===== config.mk =====
export PLATFORM = asap7
export DESIGN_NAME = rv_ctrl_pipe_flat
export DESIGN_NICKNAME = d
export VERILOG_FILES = /design/src/rtl/rv_ctrl_pipe_if.sv /design/src/rtl/rv_ctrl_pipe.sv /design/src/flat_wrapper.sv
export SDC_FILE = /design/constraint.sdc
export NUM_CORES = 1
export LEC_CHECK = 0
export ABC_AREA = 0
export BUFFER_PORTS_ARGS = -buffer_cell BUFx4_ASAP7_75t_R
export CORE_MARGIN = 2
export CORE_UTILIZATION = 40
export CORNER = BC
export CTS_BUF_LIST = BUFx8_ASAP7_75t_R
export CTS_CLUSTER_SIZE = 30
export DETAILED_ROUTE_END_ITERATION = 7
export GPL_ROUTABILITY_DRIVEN = 0
export HOLD_SLACK_MARGIN = 3.0
export PLACE_DENSITY = 0.66
export SLEW_MARGIN = 40
export SYNTH_ARGS = -nofsm -noshare
export SYNTH_HDL_FRONTEND = slang
export SYNTH_SLANG_ARGS = --single-unit

===== constraint.sdc =====
# times in ps, capacitances in fF
create_clock -name clk -period 180 [get_ports clk]
set_clock_uncertainty 10 [all_clocks]
set_input_delay 27 -clock clk [delete_from_list [all_inputs] [get_ports clk]]
set_output_delay 27 -clock clk [all_outputs]
set_load 1 [all_outputs]

===== src/rtl/rv_ctrl_pipe_if.sv =====
// Handshake and control-bundle bus for the ID/EX control stage.
// The slave side is the control pipe itself; the master side is whatever
// surrounds it (decode on the upstream side, execute on the downstream side).
interface rv_ctrl_pipe_if;
  // Upstream (decode) handshake and instruction fields
  logic       id_valid_i;
  logic       id_ready_o;
  logic [6:0] opcode_i;
  logic [2:0] funct3_i;
  logic [6:0] funct7_i;
  logic       flush_i;

  // Downstream (execute) handshake
  logic       ex_valid_o;
  logic       ex_ready_i;

  // Registered control bundle
  logic       branch_o;
  logic       jump_o;
  logic       jalr_o;
  logic       mem_read_o;
  logic       mem_to_reg_o;
  logic       mem_write_o;
  logic       alu2_src_o;
  logic       reg_write_o;
  logic       auipc_o;
  logic       muldiv_o;
  logic       illegal_o;
  logic [1:0] alu1_src_o;
  logic [1:0] reg_read_o;
  logic       busy_o;

  modport master (
    output id_valid_i, opcode_i, funct3_i, funct7_i, flush_i, ex_ready_i,
    input  id_ready_o, ex_valid_o,
    input  branch_o, jump_o, jalr_o, mem_read_o, mem_to_reg_o, mem_write_o,
    input  alu2_src_o, reg_write_o, auipc_o, muldiv_o, illegal_o,
    input  alu1_src_o, reg_read_o, busy_o
  );

  modport slave (
    input  id_valid_i, opcode_i, funct3_i, funct7_i, flush_i, ex_ready_i,
    output id_ready_o, ex_valid_o,
    output branch_o, jump_o, jalr_o, mem_read_o, mem_to_reg_o, mem_write_o,
    output alu2_src_o, reg_write_o, auipc_o, muldiv_o, illegal_o,
    output alu1_src_o, reg_read_o, busy_o
  );
endinterface


===== src/rtl/rv_ctrl_pipe.sv =====
// ID/EX control stage: decodes opcode/funct3/funct7 into the control bundle
// and registers it behind a valid/ready handshake. Optional RV32M detection
// holds the stage busy for a fixed MUL or DIV latency before the bundle is
// offered to EX. flush_i kills anything held or pending.
module rv_ctrl_pipe #(
  parameter bit EN_M       = 1'b1,
  parameter int MUL_CYCLES = 2,
  parameter int DIV_CYCLES = 32,
  parameter bit EN_FENCE   = 1'b1
) (
  input logic           clk,
  input logic           rstn,
  rv_ctrl_pipe_if.slave bus
);

  localparam int CNT_W = $clog2(DIV_CYCLES + 1);

  // Counter preload is latency minus one: the accept edge itself is the first cycle.
  localparam logic [CNT_W-1:0] MUL_LOAD = CNT_W'(MUL_CYCLES - 1);
  localparam logic [CNT_W-1:0] DIV_LOAD = CNT_W'(DIV_CYCLES - 1);

  localparam logic [6:0] OP_R      = 7'b0110011;
  localparam logic [6:0] OP_I      = 7'b0010011;
  localparam logic [6:0] OP_LOAD   = 7'b0000011;
  localparam logic [6:0] OP_STORE  = 7'b0100011;
  localparam logic [6:0] OP_BRANCH = 7'b1100011;
  localparam logic [6:0] OP_JAL    = 7'b1101111;
  localparam logic [6:0] OP_JALR   = 7'b1100111;
  localparam logic [6:0] OP_LUI    = 7'b0110111;
  localparam logic [6:0] OP_AUIPC  = 7'b0010111;
  localparam logic [6:0] OP_FENCE  = 7'b0001111;

  // A MUL latency longer than the DIV latency cannot be held by the counter.
  generate
    if (MUL_CYCLES < 1 || MUL_CYCLES > DIV_CYCLES) begin : g_bad_latency
      $error("rv_ctrl_pipe: MUL_CYCLES must lie in 1..DIV_CYCLES");
    end
  endgenerate

  typedef struct packed {
    logic       branch;
    logic       jump;
    logic       jalr;
    logic       mem_read;
    logic       mem_to_reg;
    logic       mem_write;
    logic       alu2_src;
    logic       reg_write;
    logic       auipc;
    logic       muldiv;
    logic       illegal;
    logic [1:0] alu1_src;
    logic [1:0] reg_read;
  } ctrl_t;

  typedef enum logic {
    ST_IDLE,
    ST_WAIT
  } state_t;

  state_t           state_q, state_nxt;
  logic [CNT_W-1:0] cnt_q, cnt_nxt;
  logic             valid_q, valid_nxt;
  ctrl_t            ctrl_q, ctrl_nxt;
  ctrl_t            dec;

  logic             busy;
  logic             id_ready;
  logic             accept;
  logic [CNT_W-1:0] mdiv_load;
  logic             mdiv_single;

  // Only funct3[2] (MUL vs DIV/REM) matters to the control bundle.
  logic             unused_funct3;
  assign unused_funct3 = ^bus.funct3_i[1:0];

  assign busy     = (state_q == ST_WAIT);
  assign id_ready = rstn & ~bus.flush_i & ~busy & (~valid_q | bus.ex_ready_i);
  assign accept   = bus.id_valid_i & id_ready;

  assign mdiv_load   = bus.funct3_i[2] ? DIV_LOAD : MUL_LOAD;
  assign mdiv_single = bus.funct3_i[2] ? (DIV_CYCLES == 1) : (MUL_CYCLES == 1);

  // Instruction decode; anything not recognised becomes an all-zero illegal bundle.
  always_comb begin
    dec = '0;
    case (bus.opcode_i)
      OP_R: begin
        if (bus.funct7_i == 7'b0000000 || bus.funct7_i == 7'b0100000) begin
          dec.reg_read  = 2'b11;
          dec.reg_write = 1'b1;
        end else if (EN_M && bus.funct7_i == 7'b0000001) begin
          dec.reg_read  = 2'b11;
          dec.reg_write = 1'b1;
          dec.muldiv    = 1'b1;
        end else begin
          dec.illegal = 1'b1;
        end
      end
      OP_I: begin
        dec.alu2_src  = 1'b1;
        dec.reg_read  = 2'b01;
        dec.reg_write = 1'b1;
      end
      OP_LOAD: begin
        dec.mem_read   = 1'b1;
        dec.mem_to_reg = 1'b1;
        dec.alu2_src   = 1'b1;
        dec.reg_read   = 2'b01;
        dec.reg_write  = 1'b1;
      end
      OP_STORE: begin
        dec.mem_write = 1'b1;
        dec.alu2_src  = 1'b1;
        dec.reg_read  = 2'b11;
      end
      OP_BRANCH: begin
        dec.branch   = 1'b1;
        dec.reg_read = 2'b11;
      end
      OP_JAL: begin
        dec.jump      = 1'b1;
        dec.reg_write = 1'b1;
      end
      OP_JALR: begin
        dec.jump      = 1'b1;
        dec.jalr      = 1'b1;
        dec.alu2_src  = 1'b1;
        dec.reg_read  = 2'b01;
        dec.reg_write = 1'b1;
      end
      OP_LUI: begin
        dec.alu1_src  = 2'b01;
        dec.alu2_src  = 1'b1;
        dec.reg_write = 1'b1;
      end
      OP_AUIPC: begin
        dec.alu1_src  = 2'b10;
        dec.alu2_src  = 1'b1;
        dec.reg_write = 1'b1;
        dec.auipc     = 1'b1;
      end
      OP_FENCE: begin
        dec.illegal = ~EN_FENCE;
      end
      default: begin
        dec.illegal = 1'b1;
      end
    endcase
  end

  // Next-state logic: flush wins, otherwise IDLE accepts/drains and WAIT counts down.
  always_comb begin
    state_nxt = state_q;
    cnt_nxt   = cnt_q;
    valid_nxt = valid_q;
    ctrl_nxt  = ctrl_q;
    if (bus.flush_i) begin
      state_nxt = ST_IDLE;
      cnt_nxt   = '0;
      valid_nxt = 1'b0;
      ctrl_nxt  = '0;
    end else begin
      case (state_q)
        ST_IDLE: begin
          if (accept) begin
            ctrl_nxt = dec;
            if (dec.muldiv) begin
              cnt_nxt = mdiv_load;
              if (mdiv_single) begin
                valid_nxt = 1'b1;
              end else begin
                valid_nxt = 1'b0;
                state_nxt = ST_WAIT;
              end
            end else begin
              valid_nxt = 1'b1;
            end
          end else if (valid_q && bus.ex_ready_i) begin
            valid_nxt = 1'b0;
          end
        end
        ST_WAIT: begin
          cnt_nxt = cnt_q - 1'b1;
          if (cnt_q == CNT_W'(1)) begin
            valid_nxt = 1'b1;
            state_nxt = ST_IDLE;
          end
        end
        default: begin
          state_nxt = ST_IDLE;
        end
      endcase
    end
  end

  // State, counter and bundle registers; reset drops any pending bundle.
  always_ff @(posedge clk or negedge rstn) begin
    if (!rstn) begin
      state_q <= ST_IDLE;
      cnt_q   <= '0;
      valid_q <= 1'b0;
      ctrl_q  <= '0;
    end else begin
      state_q <= state_nxt;
      cnt_q   <= cnt_nxt;
      valid_q <= valid_nxt;
      ctrl_q  <= ctrl_nxt;
    end
  end

  assign bus.id_ready_o   = id_ready;
  assign bus.ex_valid_o   = valid_q;
  assign bus.busy_o       = busy;
  assign bus.branch_o     = ctrl_q.branch;
  assign bus.jump_o       = ctrl_q.jump;
  assign bus.jalr_o       = ctrl_q.jalr;
  assign bus.mem_read_o   = ctrl_q.mem_read;
  assign bus.mem_to_reg_o = ctrl_q.mem_to_reg;
  assign bus.mem_write_o  = ctrl_q.mem_write;
  assign bus.alu2_src_o   = ctrl_q.alu2_src;
  assign bus.reg_write_o  = ctrl_q.reg_write;
  assign bus.auipc_o      = ctrl_q.auipc;
  assign bus.muldiv_o     = ctrl_q.muldiv;
  assign bus.illegal_o    = ctrl_q.illegal;
  assign bus.alu1_src_o   = ctrl_q.alu1_src;
  assign bus.reg_read_o   = ctrl_q.reg_read;

endmodule


===== src/flat_wrapper.sv =====
// flat-port wrapper written by rule: the top's interface ports become plain ports
module rv_ctrl_pipe_flat 
#(
  parameter bit EN_M       = 1'b1,
  parameter int MUL_CYCLES = 2,
  parameter int DIV_CYCLES = 32,
  parameter bit EN_FENCE   = 1'b1
)
  (clk, rstn, bus_id_valid_i, bus_opcode_i, bus_funct3_i, bus_funct7_i, bus_flush_i, bus_ex_ready_i, bus_id_ready_o, bus_ex_valid_o, bus_branch_o, bus_jump_o, bus_jalr_o, bus_mem_read_o, bus_mem_to_reg_o, bus_mem_write_o, bus_alu2_src_o, bus_reg_write_o, bus_auipc_o, bus_muldiv_o, bus_illegal_o, bus_alu1_src_o, bus_reg_read_o, bus_busy_o);
  rv_ctrl_pipe_if bus_i ();
  input logic clk;
  input logic rstn;
  input wire logic [$bits(bus_i.id_valid_i)-1:0] bus_id_valid_i;
  input wire logic [$bits(bus_i.opcode_i)-1:0] bus_opcode_i;
  input wire logic [$bits(bus_i.funct3_i)-1:0] bus_funct3_i;
  input wire logic [$bits(bus_i.funct7_i)-1:0] bus_funct7_i;
  input wire logic [$bits(bus_i.flush_i)-1:0] bus_flush_i;
  input wire logic [$bits(bus_i.ex_ready_i)-1:0] bus_ex_ready_i;
  output wire logic [$bits(bus_i.id_ready_o)-1:0] bus_id_ready_o;
  output wire logic [$bits(bus_i.ex_valid_o)-1:0] bus_ex_valid_o;
  output wire logic [$bits(bus_i.branch_o)-1:0] bus_branch_o;
  output wire logic [$bits(bus_i.jump_o)-1:0] bus_jump_o;
  output wire logic [$bits(bus_i.jalr_o)-1:0] bus_jalr_o;
  output wire logic [$bits(bus_i.mem_read_o)-1:0] bus_mem_read_o;
  output wire logic [$bits(bus_i.mem_to_reg_o)-1:0] bus_mem_to_reg_o;
  output wire logic [$bits(bus_i.mem_write_o)-1:0] bus_mem_write_o;
  output wire logic [$bits(bus_i.alu2_src_o)-1:0] bus_alu2_src_o;
  output wire logic [$bits(bus_i.reg_write_o)-1:0] bus_reg_write_o;
  output wire logic [$bits(bus_i.auipc_o)-1:0] bus_auipc_o;
  output wire logic [$bits(bus_i.muldiv_o)-1:0] bus_muldiv_o;
  output wire logic [$bits(bus_i.illegal_o)-1:0] bus_illegal_o;
  output wire logic [$bits(bus_i.alu1_src_o)-1:0] bus_alu1_src_o;
  output wire logic [$bits(bus_i.reg_read_o)-1:0] bus_reg_read_o;
  output wire logic [$bits(bus_i.busy_o)-1:0] bus_busy_o;
  assign bus_i.id_valid_i = bus_id_valid_i;
  assign bus_i.opcode_i = bus_opcode_i;
  assign bus_i.funct3_i = bus_funct3_i;
  assign bus_i.funct7_i = bus_funct7_i;
  assign bus_i.flush_i = bus_flush_i;
  assign bus_i.ex_ready_i = bus_ex_ready_i;
  assign bus_id_ready_o = bus_i.id_ready_o;
  assign bus_ex_valid_o = bus_i.ex_valid_o;
  assign bus_branch_o = bus_i.branch_o;
  assign bus_jump_o = bus_i.jump_o;
  assign bus_jalr_o = bus_i.jalr_o;
  assign bus_mem_read_o = bus_i.mem_read_o;
  assign bus_mem_to_reg_o = bus_i.mem_to_reg_o;
  assign bus_mem_write_o = bus_i.mem_write_o;
  assign bus_alu2_src_o = bus_i.alu2_src_o;
  assign bus_reg_write_o = bus_i.reg_write_o;
  assign bus_auipc_o = bus_i.auipc_o;
  assign bus_muldiv_o = bus_i.muldiv_o;
  assign bus_illegal_o = bus_i.illegal_o;
  assign bus_alu1_src_o = bus_i.alu1_src_o;
  assign bus_reg_read_o = bus_i.reg_read_o;
  assign bus_busy_o = bus_i.busy_o;
  rv_ctrl_pipe #(.EN_M(EN_M), .MUL_CYCLES(MUL_CYCLES), .DIV_CYCLES(DIV_CYCLES), .EN_FENCE(EN_FENCE)) u_core (.clk(clk), .rstn(rstn), .bus(bus_i));
endmodule

**Yosys cells after proc, flatten, opt, wreduce, memory -nomap -nowiden**

Index checks and enable logic that the tools add are counted.

- Output and inout bits: 18
- Word-level logic and storage cells: 93
- Memories kept: 0
- Flip-flop bits (word level): 23
- RAM bits: 0
- Memory bits (read-only): 0
- Latch bits: 0
- Input bits: 22

- Multiplexer cells: 37
- Shifts and indexed selects: 0
- Bitwise gates (word level): 8
- Equality and inequality tests: 18
- Magnitude comparators: 0
- Add/sub/neg operators: 1
- Reductions and logical operators: 13
- Divide/modulo/power cells: 0
- $mul: 0

Operators by type and width:

| operator | number |
|---|---|
| $mux W15 | 3 |
| $eq A7 B6 Y1 const B | 4 |
| $eq A7 B7 Y1 const B | 3 |
| $mux W1 | 19 |
| $mux W6 | 3 |
| $eq A7 B5 Y1 const B | 2 |
| $pmux W6 S2 | 1 |
| $reduce_or A6 Y1 | 2 |
| $reduce_or A9 Y1 | 1 |
| $mux W2 | 4 |
| $pmux W1 S2 | 4 |
| $eq A7 B1 Y1 const B | 1 |
| $eq A7 B2 Y1 const B | 1 |
| $eq A7 B4 Y1 const B | 1 |
| $logic_not A7 Y1 | 1 |
| $eq A6 B1 Y1 const B | 1 |
| $ne A3 B2 Y1 const B | 2 |
| $pmux W2 S3 | 1 |
| $reduce_and A2 Y1 | 3 |
| $sub A6 B1 Y6 const B | 1 |
| $mux W5 | 1 |
| $and A1 B1 Y1 | 4 |
| $ne A4 B2 Y1 const B | 1 |
| $pmux W2 S2 | 1 |
| other kinds (9) | 12 |

**Longest topological paths before layout**

Gate-level depths: netlist of run 1.

- Depth after elaboration: 8
- Gate-level depth with buffers: 7
- Mapped depth without buffers: 5

**Worst setup path before layout of run 1**

No wires, ideal clock.

- Path type: register to register
- Start point: reg u_core.valid_q (netlist: u_core.bus.ex_valid_o)
- End point: reg u_core.cnt_q[2]
- Data required time: 155.3 ps
- Stages on the path, launching flop included: 6
- Path buffers: 0
- Library setup time: 14.7 ps
- Data arrival time: 165.8 ps
- Path slack: -10.6 ps
- Clock period less this slack: 190.6 ps
- Cell sequence: DFFASRHQNx1 OA21x2 AND4x2 AND4x2 AND2x4 OA31x2

- Cells in the longest elaborated chain, start to end: 6

Ends and longest elaborated chain:

| item | line | source |
|---|---|---|
| start: declaration | rv_ctrl_pipe.sv:63 | `logic valid_q, valid_nxt;` |
| start signal: assignment | rv_ctrl_pipe.sv:207 | `valid_q <= valid_nxt;` |
| $not A1 Y1 | rv_ctrl_pipe.sv:78 | `assign id_ready = rstn & ~bus.flush_i & ~busy & (~valid_q \| bus.ex_ready_i);` |
| $or A1 B1 Y1 | rv_ctrl_pipe.sv:78 |  |
| $and A1 B1 Y1 | rv_ctrl_pipe.sv:78 |  |
| $and A1 B1 Y1 | rv_ctrl_pipe.sv:79 | `assign accept = bus.id_valid_i & id_ready;` |
| $ne A3 B2 Y1 (no source line) | -- |  |
| $reduce_and A2 Y1 (no source line) | -- |  |
| end signal: assignment | rv_ctrl_pipe.sv:206 | `cnt_q <= cnt_nxt;` |
| end: declaration | rv_ctrl_pipe.sv:62 | `logic [CNT_W-1:0] cnt_q, cnt_nxt;` |

No other way between the ends.
A chain may end at the register's enable or synchronous reset.

**Final worst setup path of run 1**

Same ends and word-level chain as after synthesis.

==> results.sh, run 1 <==
export IMPL_hp_class="in2reg"
export IMPL_grt_overflow=0
export IMPL_wl_um=493
export IMPL_powerDensity_mw_per_mm2=12000
export IMPL_relSlewSlack_pct=84.4
export IMPL_r2r_end="u_core.cnt_q[2]$_DFFE_PN0P_"
export IMPL_whs_ps=6.92
export IMPL_start_util_pct=41.5
export IMPL_crit_path_end="u_core.cnt_q[2]$_DFFE_PN0P_"
export IMPL_placed_area_um2=28.0
export IMPL_clock_sinks=21
export IMPL_yosysUniqueCellTypes=35
export IMPL_internal_power_w=0.000240
export IMPL_synth_xor_area_share_pct=2.31
export IMPL_antenna_cells=0
export IMPL_crit_fanout=4
export IMPL_synth_top_cell_area_share_pct=38.3
export IMPL_m3RoutedLength_um=254
export IMPL_synth_area_leaders="DFFASRHQNx1 (38%), AO21x1 (7.2%), INVx1 (5.9%)"
export IMPL_first_pass_iters=4
export IMPL_grt_pass1_wl_um=792
export IMPL_grt_max_degree=22
export IMPL_arrival_ps=195
export IMPL_synth_top_cell_by_area="DFFASRHQNx1"
export IMPL_maxSlewViolCount=0
export IMPL_clk_latency_ps=34
export IMPL_p_leak_nw=16.7
export IMPL_die_x_um=11.2
export IMPL_ys_ff_latch=21
export IMPL_cts_buffers_inserted=3
export IMPL_syn_area_per_cell_um2=0.128
export IMPL_avgRoutedWirePerCell_um=1.71
export IMPL_viasPerCell=6.11
export IMPL_worst_pin_slew_ps=50.0
export IMPL_ant_nets=0
export IMPL_yosys_area_share_simple_pct=25.3
export IMPL_numPortBuffers=37
export IMPL_layout_min_cycle_time_ps=184
export IMPL_cts_tree="built"
export IMPL_startpoint="u_core.bus.ex_valid_o$_DFFE_PN0P_"
export IMPL_most_common_layout_cells="BUFx4 (37), INVx1 (28), DFFASRHQNx1 (21), TIEHIx1 (21), BUFx3 (18)"
export IMPL_outcome="complete, but fails checks"
export IMPL_synthToLayoutAreaGrowth_pct=39.1
export IMPL_seq_power_share_pct=33.0
export IMPL_design_die_area_um2=126
export IMPL_async_reset_ff_share_pct=100
export IMPL_drtIter0Drc=21
export IMPL_synth_adder_area_share_pct=0
export IMPL_vias=1760
export IMPL_ios=40
export IMPL_final_common_cell="BUFx4"
export IMPL_rows=26
export IMPL_clockBufferDepth=2
export IMPL_setup_ws_ps=-3.63
export IMPL_wl_m4_um=42
export IMPL_fin_crit_sh_pct=102
export IMPL_clk_pin_slew_ps=12
export IMPL_postLayoutCoreUtil_pct=57.8
export IMPL_cts_max_level=1
export IMPL_final_nets=259
export IMPL_clkPwrFrac_pct=39.0
export IMPL_ctsRootBufferMaster="BUFx8"
export IMPL_synth_compound_area_share_pct=23.5
export IMPL_rrSetupSlack_ps=-4
export IMPL_power_switching_w=0.000106
export IMPL_synth_warnings=1
export IMPL_core_area_um2=50.0
export IMPL_hold_viol_final=0
export IMPL_synth_cells=163
export IMPL_final_setup_viol_count=1
export IMPL_die_y_um=11.2
export IMPL_max_freq_mhz=5450
export IMPL_end_kind="flop"
export IMPL_cp_data_required_time_ps=191
export IMPL_synth_comb_area_leader="simple AND/OR/NAND/NOR gates"
export IMPL_p_comb_share_pct=27.9
export IMPL_critPathLaunchType="flop"
export IMPL_drv_cap=0
export IMPL_final_layout_size_suffix_gt1_share_pct=40.3
export IMPL_violations="setup timing"
export IMPL_sw_frac_of_total_pct=30.6
export IMPL_syn_area_um2=20.8
export IMPL_wl_m2_um=175
export IMPL_dpl_hpwl_um=402
export IMPL_synthFlopType="DFFASRHQNx1"
export IMPL_final_area_um2=28.9
export IMPL_rsz0062_at_grt="yes"
export IMPL_reg2reg_from="u_core.bus.ex_valid_o$_DFFE_PN0P_"
export IMPL_ir_drop_mv=3.64
export IMPL_p_total_w=0.000346
export IMPL_grt_total_usage_pct=4.85
export IMPL_seq_area_frac_synth_pct=38.3
export IMPL_reg2reg_depth=5
export IMPL_path_class="reg2reg"
export IMPL_drcViolationCount=0
export IMPL_grt_pass1_vias=1713
[power groups by stage]
stage	combinational, W	sequential (W)	clock (W)
global placement	0.0000942	0.000117	0
detailed placement	0.0000949	0.000117	0
CTS	0.0000968	0.000115	0.000136
floorplan	0.0000497	0.000117	0
finish	0.0000967	0.000114	0.000135
global route	0.000101	0.000115	0.000140
[worst min-delay path by stage]
stage                                           startpoint                                   end  slack, ps  cells after the start
after floorplan                                       rstn  u_core.bus.alu1_src_o[0]$_DFFE_PN0P_        0.1                      0
after global routing                       bus_funct3_i[2]           u_core.cnt_q[4]$_DFFE_PN0P_          7                      3
after detailed placement  u_core.bus.illegal_o$_DFFE_PN0P_      u_core.bus.illegal_o$_DFFE_PN0P_         29                      1
after CTS                                  bus_funct3_i[2]           u_core.cnt_q[4]$_DFFE_PN0P_          7                      3
final                                      bus_funct3_i[2]           u_core.cnt_q[4]$_DFFE_PN0P_          7                      3
after global placement    u_core.bus.illegal_o$_DFFE_PN0P_      u_core.bus.illegal_o$_DFFE_PN0P_         29                      1
[cells in the mapped netlist, types with 3 or more instances]
master	number
AND2x2	7
AND3x1	13
AND4x1	8
AO21x1	17
BUFx2	6
DFFASRHQNx1	21
INVx1	28
NAND2x1	5
NOR2x1	10
OA211x2	3
OA21x2	10
OR3x1	3
XNOR2x2	3
[critical path: stages, from the launching register on]
cell and delay (ps):
DFFASRHQNx1 42, OA21x2 20, AND4x2 31, AND4x2 32, AND2x4 15, OA31x2 19
[metal layers]
layer | share of wire, % | GRT usage [%] | up-vias
M2 | 35 | 9.12 | 951
M3 | 52 | 10.6 | 99
M4 | 8.5 | 1.80 | 27
M7 | 0 | 0 | -
M5 | 4.3 | 1.91 | 0
M6 | 0 | 0 | 0
M1 | - | - | 683
[cell type report]
class,count,area [um2]
Fill cell,290,21.1
Multi-Input combinational cell,102,10.8
Sequential cell,21,7.96
Timing Repair Buffer,58,5.79
Tap cell,52,1.52
Inverter,30,1.41
Tie cell,21,0.919
Clock buffer,3,0.525
Clock inverter,1,0.0437
[through the flow]
step | setup TNS (ps) | setup WS (ps) | instances
2_1_floorplan | -12.8 | -8.63 | 183
3_3_place_gp | -5.90 | -3.26 | 283
3_5_place_dp | -6.40 | -3.23 | 283
4_1_cts | -2.53 | -2.53 | 289
5_1_grt | -11.9 | -6.25 | 288
6_report | -3.63 | -3.63 | 288
[kinds of logic after synthesis]
| logic type | count (synthesis) |
|---|---|
| compound gates | 44 |
| xor+xnor | 3 |
| buf+inv | 39 |
| flops | 21 |
| other cells | 1 |
| simple gates | 55 |
[state kept, by name, summed over array words and instances, names as in the netlist]
register,cells
u_core.bus.alu1_src_o,1
u_core.bus.alu2_src_o,1
u_core.bus.auipc_o,1
u_core.bus.branch_o,1
u_core.bus.busy_o,1
u_core.bus.ex_valid_o,1
u_core.bus.illegal_o,1
u_core.bus.jalr_o,1
u_core.bus.jump_o,1
u_core.bus.mem_read_o,1
u_core.bus.mem_write_o,1
u_core.bus.muldiv_o,1
u_core.bus.reg_read_o,2
u_core.bus.reg_write_o,1
u_core.cnt_q,6
[repair_timing]
item / in CTS / in global routing
setup buffers: 2 / 0
endpoints found under the hold margin: 0 / 0
hold buffers: 0 / 0
setup endpoints to repair: 6 / 12
pin swaps: 2 / 3
gates resized for setup: 5 / 4
(Power assumes the default switching activity.)
==> run 2, diff against run 1 <==
CORE_UTILIZATION = 30   (was 40)
HOLD_SLACK_MARGIN = 6.0   (was 3.0)
PLACE_DENSITY = unset   (was 0.66)
==> run 2 against run 1 <==
- the run still ends with setup timing unresolved
- final cell count grew 3.8%
- first-iteration DRC count grew to 2.6 times the previous value
- hold slack gained 1.2 ps
- critical path type unchanged
==> results.sh, run 2 (synthesized netlist as in run 1, its figures left out) <==
export IMPL_outcome="complete, but fails checks"
export IMPL_violations="setup timing"
export IMPL_largest_reg_flops=6
export IMPL_clockBufferDepth=2
export IMPL_wl_m2_um=203
export IMPL_finalSetupTns_ps=-0.827
export IMPL_drtIter0Drc=55
export IMPL_layout_min_cycle_time_ps=181
export IMPL_design_die_area_um2=152
export IMPL_crit_fanout=4
export IMPL_start_util_pct=31.1
export IMPL_final_area_um2=29.2
export IMPL_core_area_um2=66.9
export IMPL_placed_area_um2=28.5
export IMPL_maxSlewViolCount=0
export IMPL_final_common_cell="BUFx4"
export IMPL_grt_pass1_wl_um=830
export IMPL_p_total_w=0.000344
export IMPL_ios=40
export IMPL_p_leak_nw=16.6
export IMPL_final_cell_count_no_fill=299
export IMPL_path_class="reg2reg"
export IMPL_synthToLayoutAreaGrowth_pct=40.5
export IMPL_cts_buffers_inserted=3
export IMPL_hp_class="in2reg"
export IMPL_ctsRootBufferMaster="BUFx8"
export IMPL_setup_ws_ps=-0.827
export IMPL_rows=30
export IMPL_postLayoutCoreUtil_pct=43.7
export IMPL_m3RoutedLength_um=230
export IMPL_vias=1719
export IMPL_viasPerCell=5.75
export IMPL_antenna_cells=0
export IMPL_cp_data_required_time_ps=200
export IMPL_die_x_um=12.3
export IMPL_final_nets=262
export IMPL_grt_total_usage_pct=4.16
export IMPL_ir_drop_mv=3.94
export IMPL_grt_overflow=0
export IMPL_wl_um=502
export IMPL_relSlewSlack_pct=84.1
export IMPL_die_y_um=12.3
export IMPL_hold_viol_final=0
export IMPL_fin_crit_sh_pct=100
export IMPL_first_pass_iters=4
export IMPL_avgRoutedWirePerCell_um=1.68
export IMPL_regMostFlops="u_core.cnt_q"
export IMPL_powerDensity_mw_per_mm2=11800
export IMPL_cts_tree="built"
export IMPL_most_common_layout_cells="BUFx4 (37), INVx1 (29), BUFx3 (24)"
export IMPL_grt_pass1_vias=1748
export IMPL_ant_nets=0
export IMPL_drv_cap=0
export IMPL_wl_m4_um=57
export IMPL_grt_max_degree=22
export IMPL_dpl_hpwl_um=405
export IMPL_drcViolationCount=0
export IMPL_clk_pin_slew_ps=12
export IMPL_end_kind="flop"
export IMPL_rsz0062_at_grt="yes"
export IMPL_cts_max_level=1
export IMPL_final_setup_viol_count=1
export IMPL_max_freq_mhz=5530
export IMPL_numPortBuffers=37
export IMPL_final_layout_size_suffix_gt1_share_pct=40.2
export IMPL_arrival_ps=201
export IMPL_clock_sinks=21
export IMPL_worst_pin_slew_ps=51.0
export IMPL_clk_latency_ps=34
export IMPL_place_inst=294
export IMPL_critPathLaunchType="flop"
export IMPL_n_fill_cell=391
## run 2: routing by layer
| layer | part of all wire (%) | track usage, % |
|---|---|---|
| M7 | 0 | 0 |
| M6 | 0 | 0 |
| M5 | 2.0 | 0.809 |
| M4 | 11 | 2.39 |
| M3 | 46 | 8.15 |
| M2 | 40 | 8.94 |
## run 2: timing repair
| action | 4_1_cts | 5_1_grt |
|---|---|---|
| hold buffers | 0 | 0 |
| gates resized for setup | 1 | 2 |
| setup endpoints to repair | 2 | 7 |
| pin swaps | 2 | 0 |
| setup buffers | 2 | 0 |
| endpoints found under the hold margin | 0 | 0 |
## run 2: power by group
group / total (W) / switching [W] / internal, W
sequential: 0.000115 / 0.00000249 / 0.000112
clock: 0.000134 / 0.0000572 / 0.0000770
combinational: 0.0000955 / 0.0000445 / 0.0000509
total: 0.000344 / 0.000104 / 0.000240
## run 2: critical path, stage by stage, from the launching register on
cell	delay [ps]
DFFASRHQNx1	43
OA21x2	19
AND4x2	32
AND4x2	30
BUFx3	17
NOR2x1	9
OA31x2	17
## run 2: metrics by stage
step	hold slack, ps	worst slack, ps
after floorplan	0.0965	-8.63
after global placement	30.3	-0.0126
after detailed placement	30.4	-1.01
after CTS	7.40	-0.708
after global routing	9.15	-2.44
final	8.07	-0.827
## run 2: final timing paths
check                                             startpoint                                   end  slack, ps  cells past startpoint
setup / recovery           u_core.bus.ex_valid_o$_DFFE_PN0P_           u_core.cnt_q[2]$_DFFE_PN0P_       -0.8                      6
hold / removal                               bus_funct3_i[2]           u_core.cnt_q[4]$_DFFE_PN0P_          8                      3
setup reg to reg           u_core.bus.ex_valid_o$_DFFE_PN0P_           u_core.cnt_q[2]$_DFFE_PN0P_       -0.8                      6
hold reg to reg             u_core.bus.illegal_o$_DFFE_PN0P_      u_core.bus.illegal_o$_DFFE_PN0P_         30                      1
max in group asynchronous                               rstn  u_core.bus.reg_read_o[1]$_DFFE_PN0P_        131                      3
min in group asynchronous                               rstn     u_core.bus.ex_valid_o$_DFFE_PN0P_         16                      3
## run 2: final cells by class
class                   instances  area, um2  share of cell area, %
flip-flops and latches         21       7.96                   27.2
clock buffers                   3      0.525                   1.80
well taps                      60       1.75                   5.99
repair buffers                 61       5.88                   20.1
tie cells                      21      0.919                   3.14
inverters                      30       1.40                   4.79
clock inverters                 1     0.0437                  0.150
multi-input cells             102       10.7                   36.8
==> run 3, diff against run 2 <==
RECOVER_POWER = 100   (was unset)
==> run 3 against run 2 <==
- the flow still finishes with violations (setup timing)
- sequential cell count is the same
- clock power about the same
- global-route usage stayed put
- total power is 0.18% lower
- hold slack about the same
- sequential share of layout area hardly changed
- register-to-register slack about the same
- final cell count did not move
- routed wire length down 0.60%
- via count fell by 0.17%
- die area unchanged
- largest cell class unchanged
- non-clock buffer count unchanged
==> results.sh, run 3 (synthesized netlist as in run 1, its figures left out) <==
export IMPL_p_comb_share_pct=27.6
export IMPL_cts_tree="built"
export IMPL_clk_latency_ps=34
export IMPL_first_pass_iters=4
export IMPL_antenna_cells=0
export IMPL_die_y_um=12.3
export IMPL_postLayoutCoreUtil_pct=43.6
export IMPL_ctsRootBufferMaster="BUFx8"
export IMPL_ant_nets=0
export IMPL_viasPerCell=5.74
export IMPL_clk_pin_slew_ps=12
export IMPL_drcViolationCount=0
export IMPL_finalSetupTns_ps=-0.376
export IMPL_internal_power_w=0.000240
export IMPL_placed_area_um2=28.5
export IMPL_final_cell_count_no_fill=299
export IMPL_largest_reg_flops=6
export IMPL_synthToLayoutAreaGrowth_pct=40.3
export IMPL_start_util_pct=31.1
export IMPL_final_layout_size_suffix_gt1_share_pct=40.2
export IMPL_pre_cts_ws_ps=-1.01
export IMPL_core_area_um2=66.9
export IMPL_end_kind="flop"
export IMPL_worst_pin_slew_ps=68.7
export IMPL_final_setup_viol_count=1
export IMPL_setup_ws_ps=-0.376
export IMPL_final_common_cell="BUFx4"
export IMPL_n_fill_cell=392
export IMPL_clock_sinks=21
export IMPL_critPathLaunchType="flop"
export IMPL_place_inst=294
export IMPL_crit_chain="OA21x2, AND4x2, AND4x2, BUFx3, NOR2x1, OA31x2"
export IMPL_path_common_cell="AND4x2"
export IMPL_ir_drop_mv=3.93
export IMPL_dpl_hpwl_um=405
export IMPL_cts_max_level=1
export IMPL_slowest_stage="DFFASRHQNx1"
export IMPL_grt_overflow=0
export IMPL_grt_max_degree=22
export IMPL_drtIter0Drc=48
export IMPL_powerDensity_mw_per_mm2=11800
export IMPL_ios=40
export IMPL_violations="setup timing"
export IMPL_crit_fanout=4
export IMPL_clockBufferDepth=2
export IMPL_design_die_area_um2=152
export IMPL_cts_buffers_inserted=3
export IMPL_rows=30
export IMPL_cp_data_required_time_ps=200
export IMPL_drv_cap=0
export IMPL_die_x_um=12.3
export IMPL_rsz0062_at_grt="yes"
export IMPL_avgRoutedWirePerCell_um=1.67
export IMPL_max_freq_mhz=5540
export IMPL_vias=1716
export IMPL_cp_slowest_stage_delay_ps=43
export IMPL_numPortBuffers=37
export IMPL_grt_total_usage_pct=4.16
export IMPL_most_common_layout_cells="BUFx4 (37), INVx1 (29), BUFx3 (21), DFFASRHQNx1 (21), TIEHIx1 (21)"
export IMPL_ctsHoldBuffers=0
export IMPL_regMostFlops="u_core.cnt_q"
export IMPL_hp_class="in2reg"
export IMPL_arrival_ps=201
export IMPL_maxSlewViolCount=0
export IMPL_outcome="complete, but fails checks"
export IMPL_sw_frac_of_total_pct=30.3
export IMPL_wl_um=499
export IMPL_power_switching_w=0.000104
export IMPL_relSlewSlack_pct=78.5
export IMPL_seq_power_share_pct=33.3
export IMPL_final_nets=262
export IMPL_final_area_um2=29.2
export IMPL_layout_min_cycle_time_ps=180
export IMPL_grt_pass1_wl_um=830
export IMPL_fin_crit_sh_pct=100
export IMPL_p_leak_nw=16.5
export IMPL_path_class="reg2reg"
export IMPL_grt_pass1_vias=1748
export IMPL_hold_viol_final=0
export IMPL_clkPwrFrac_pct=39.0
run 3: power groups by stage:
stage	Clock (W)	Combinational, W	Sequential, W
floorplan	0	0.0000497	0.000117
global placement	0	0.0000959	0.000117
detailed placement	0	0.0000960	0.000117
CTS	0.000137	0.0000963	0.000115
global route	0.000142	0.000100	0.000115
finish	0.000134	0.0000950	0.000115
run 3: critical path, delay by kind of cell, from the launching register on:
family,cells,cell delay [ps]
compound gates,2,36
buf+inv,1,17
flops,1,43
simple gates,3,70
run 3: final cells by class:
class	instances	area (um2)	area share, %
clock buffer	3	0.525	1.80
sequential	21	7.96	27.3
inverter	30	1.40	4.80
tap	60	1.75	6.00
clock inverter	1	0.0437	0.150
tie	21	0.919	3.15
multi-input combinational	102	10.7	36.8
timing repair buffer	61	5.83	20.0
run 3: path summary, 6_finish.rpt:
path	from	to	slack, ps	cells after the start
hold / removal	bus_funct3_i[2]	u_core.cnt_q[4]$_DFFE_PN0P_	8	3
setup / recovery	u_core.bus.ex_valid_o$_DFFE_PN0P_	u_core.cnt_q[2]$_DFFE_PN0P_	-0.4	6
min in group asynchronous	rstn	u_core.bus.busy_o$_DFF_PN0_	23	3
setup reg to reg	u_core.bus.ex_valid_o$_DFFE_PN0P_	u_core.cnt_q[2]$_DFFE_PN0P_	-0.4	6
max in group asynchronous	rstn	u_core.bus.reg_read_o[1]$_DFFE_PN0P_	122	3
hold reg to reg	u_core.bus.illegal_o$_DFFE_PN0P_	u_core.bus.illegal_o$_DFFE_PN0P_	30	1
run 3: stage by stage:
| stage | hold slack [ps] | total power (W) |
|---|---|---|
| 3_5_place_dp | 30.4 | 0.000213 |
| 3_3_place_gp | 30.3 | 0.000213 |
| 5_1_grt | 9.15 | 0.000357 |
| 2_1_floorplan | 0.0965 | 0.000167 |
| 4_1_cts | 7.40 | 0.000348 |
| 6_report | 8.06 | 0.000344 |
run 3: what timing repair did:
action / CTS / global route
setup buffers: 2 / 0
pin swaps: 2 / 0
resized for setup: 1 / 2
endpoints found under the setup margin: 2 / 7
run 3: per-layer routing:
| metal | track usage, % | routed length (um) | up-vias |
|---|---|---|---|
| M6 | 0 | 0 | 0 |
| M5 | 0.809 | 10 | 0 |
| M1 | - | - | 689 |
| M2 | 8.94 | 201 | 935 |
| M4 | 2.39 | 56 | 17 |
| M7 | 0 | 0 | - |
| M3 | 8.15 | 230 | 75 |
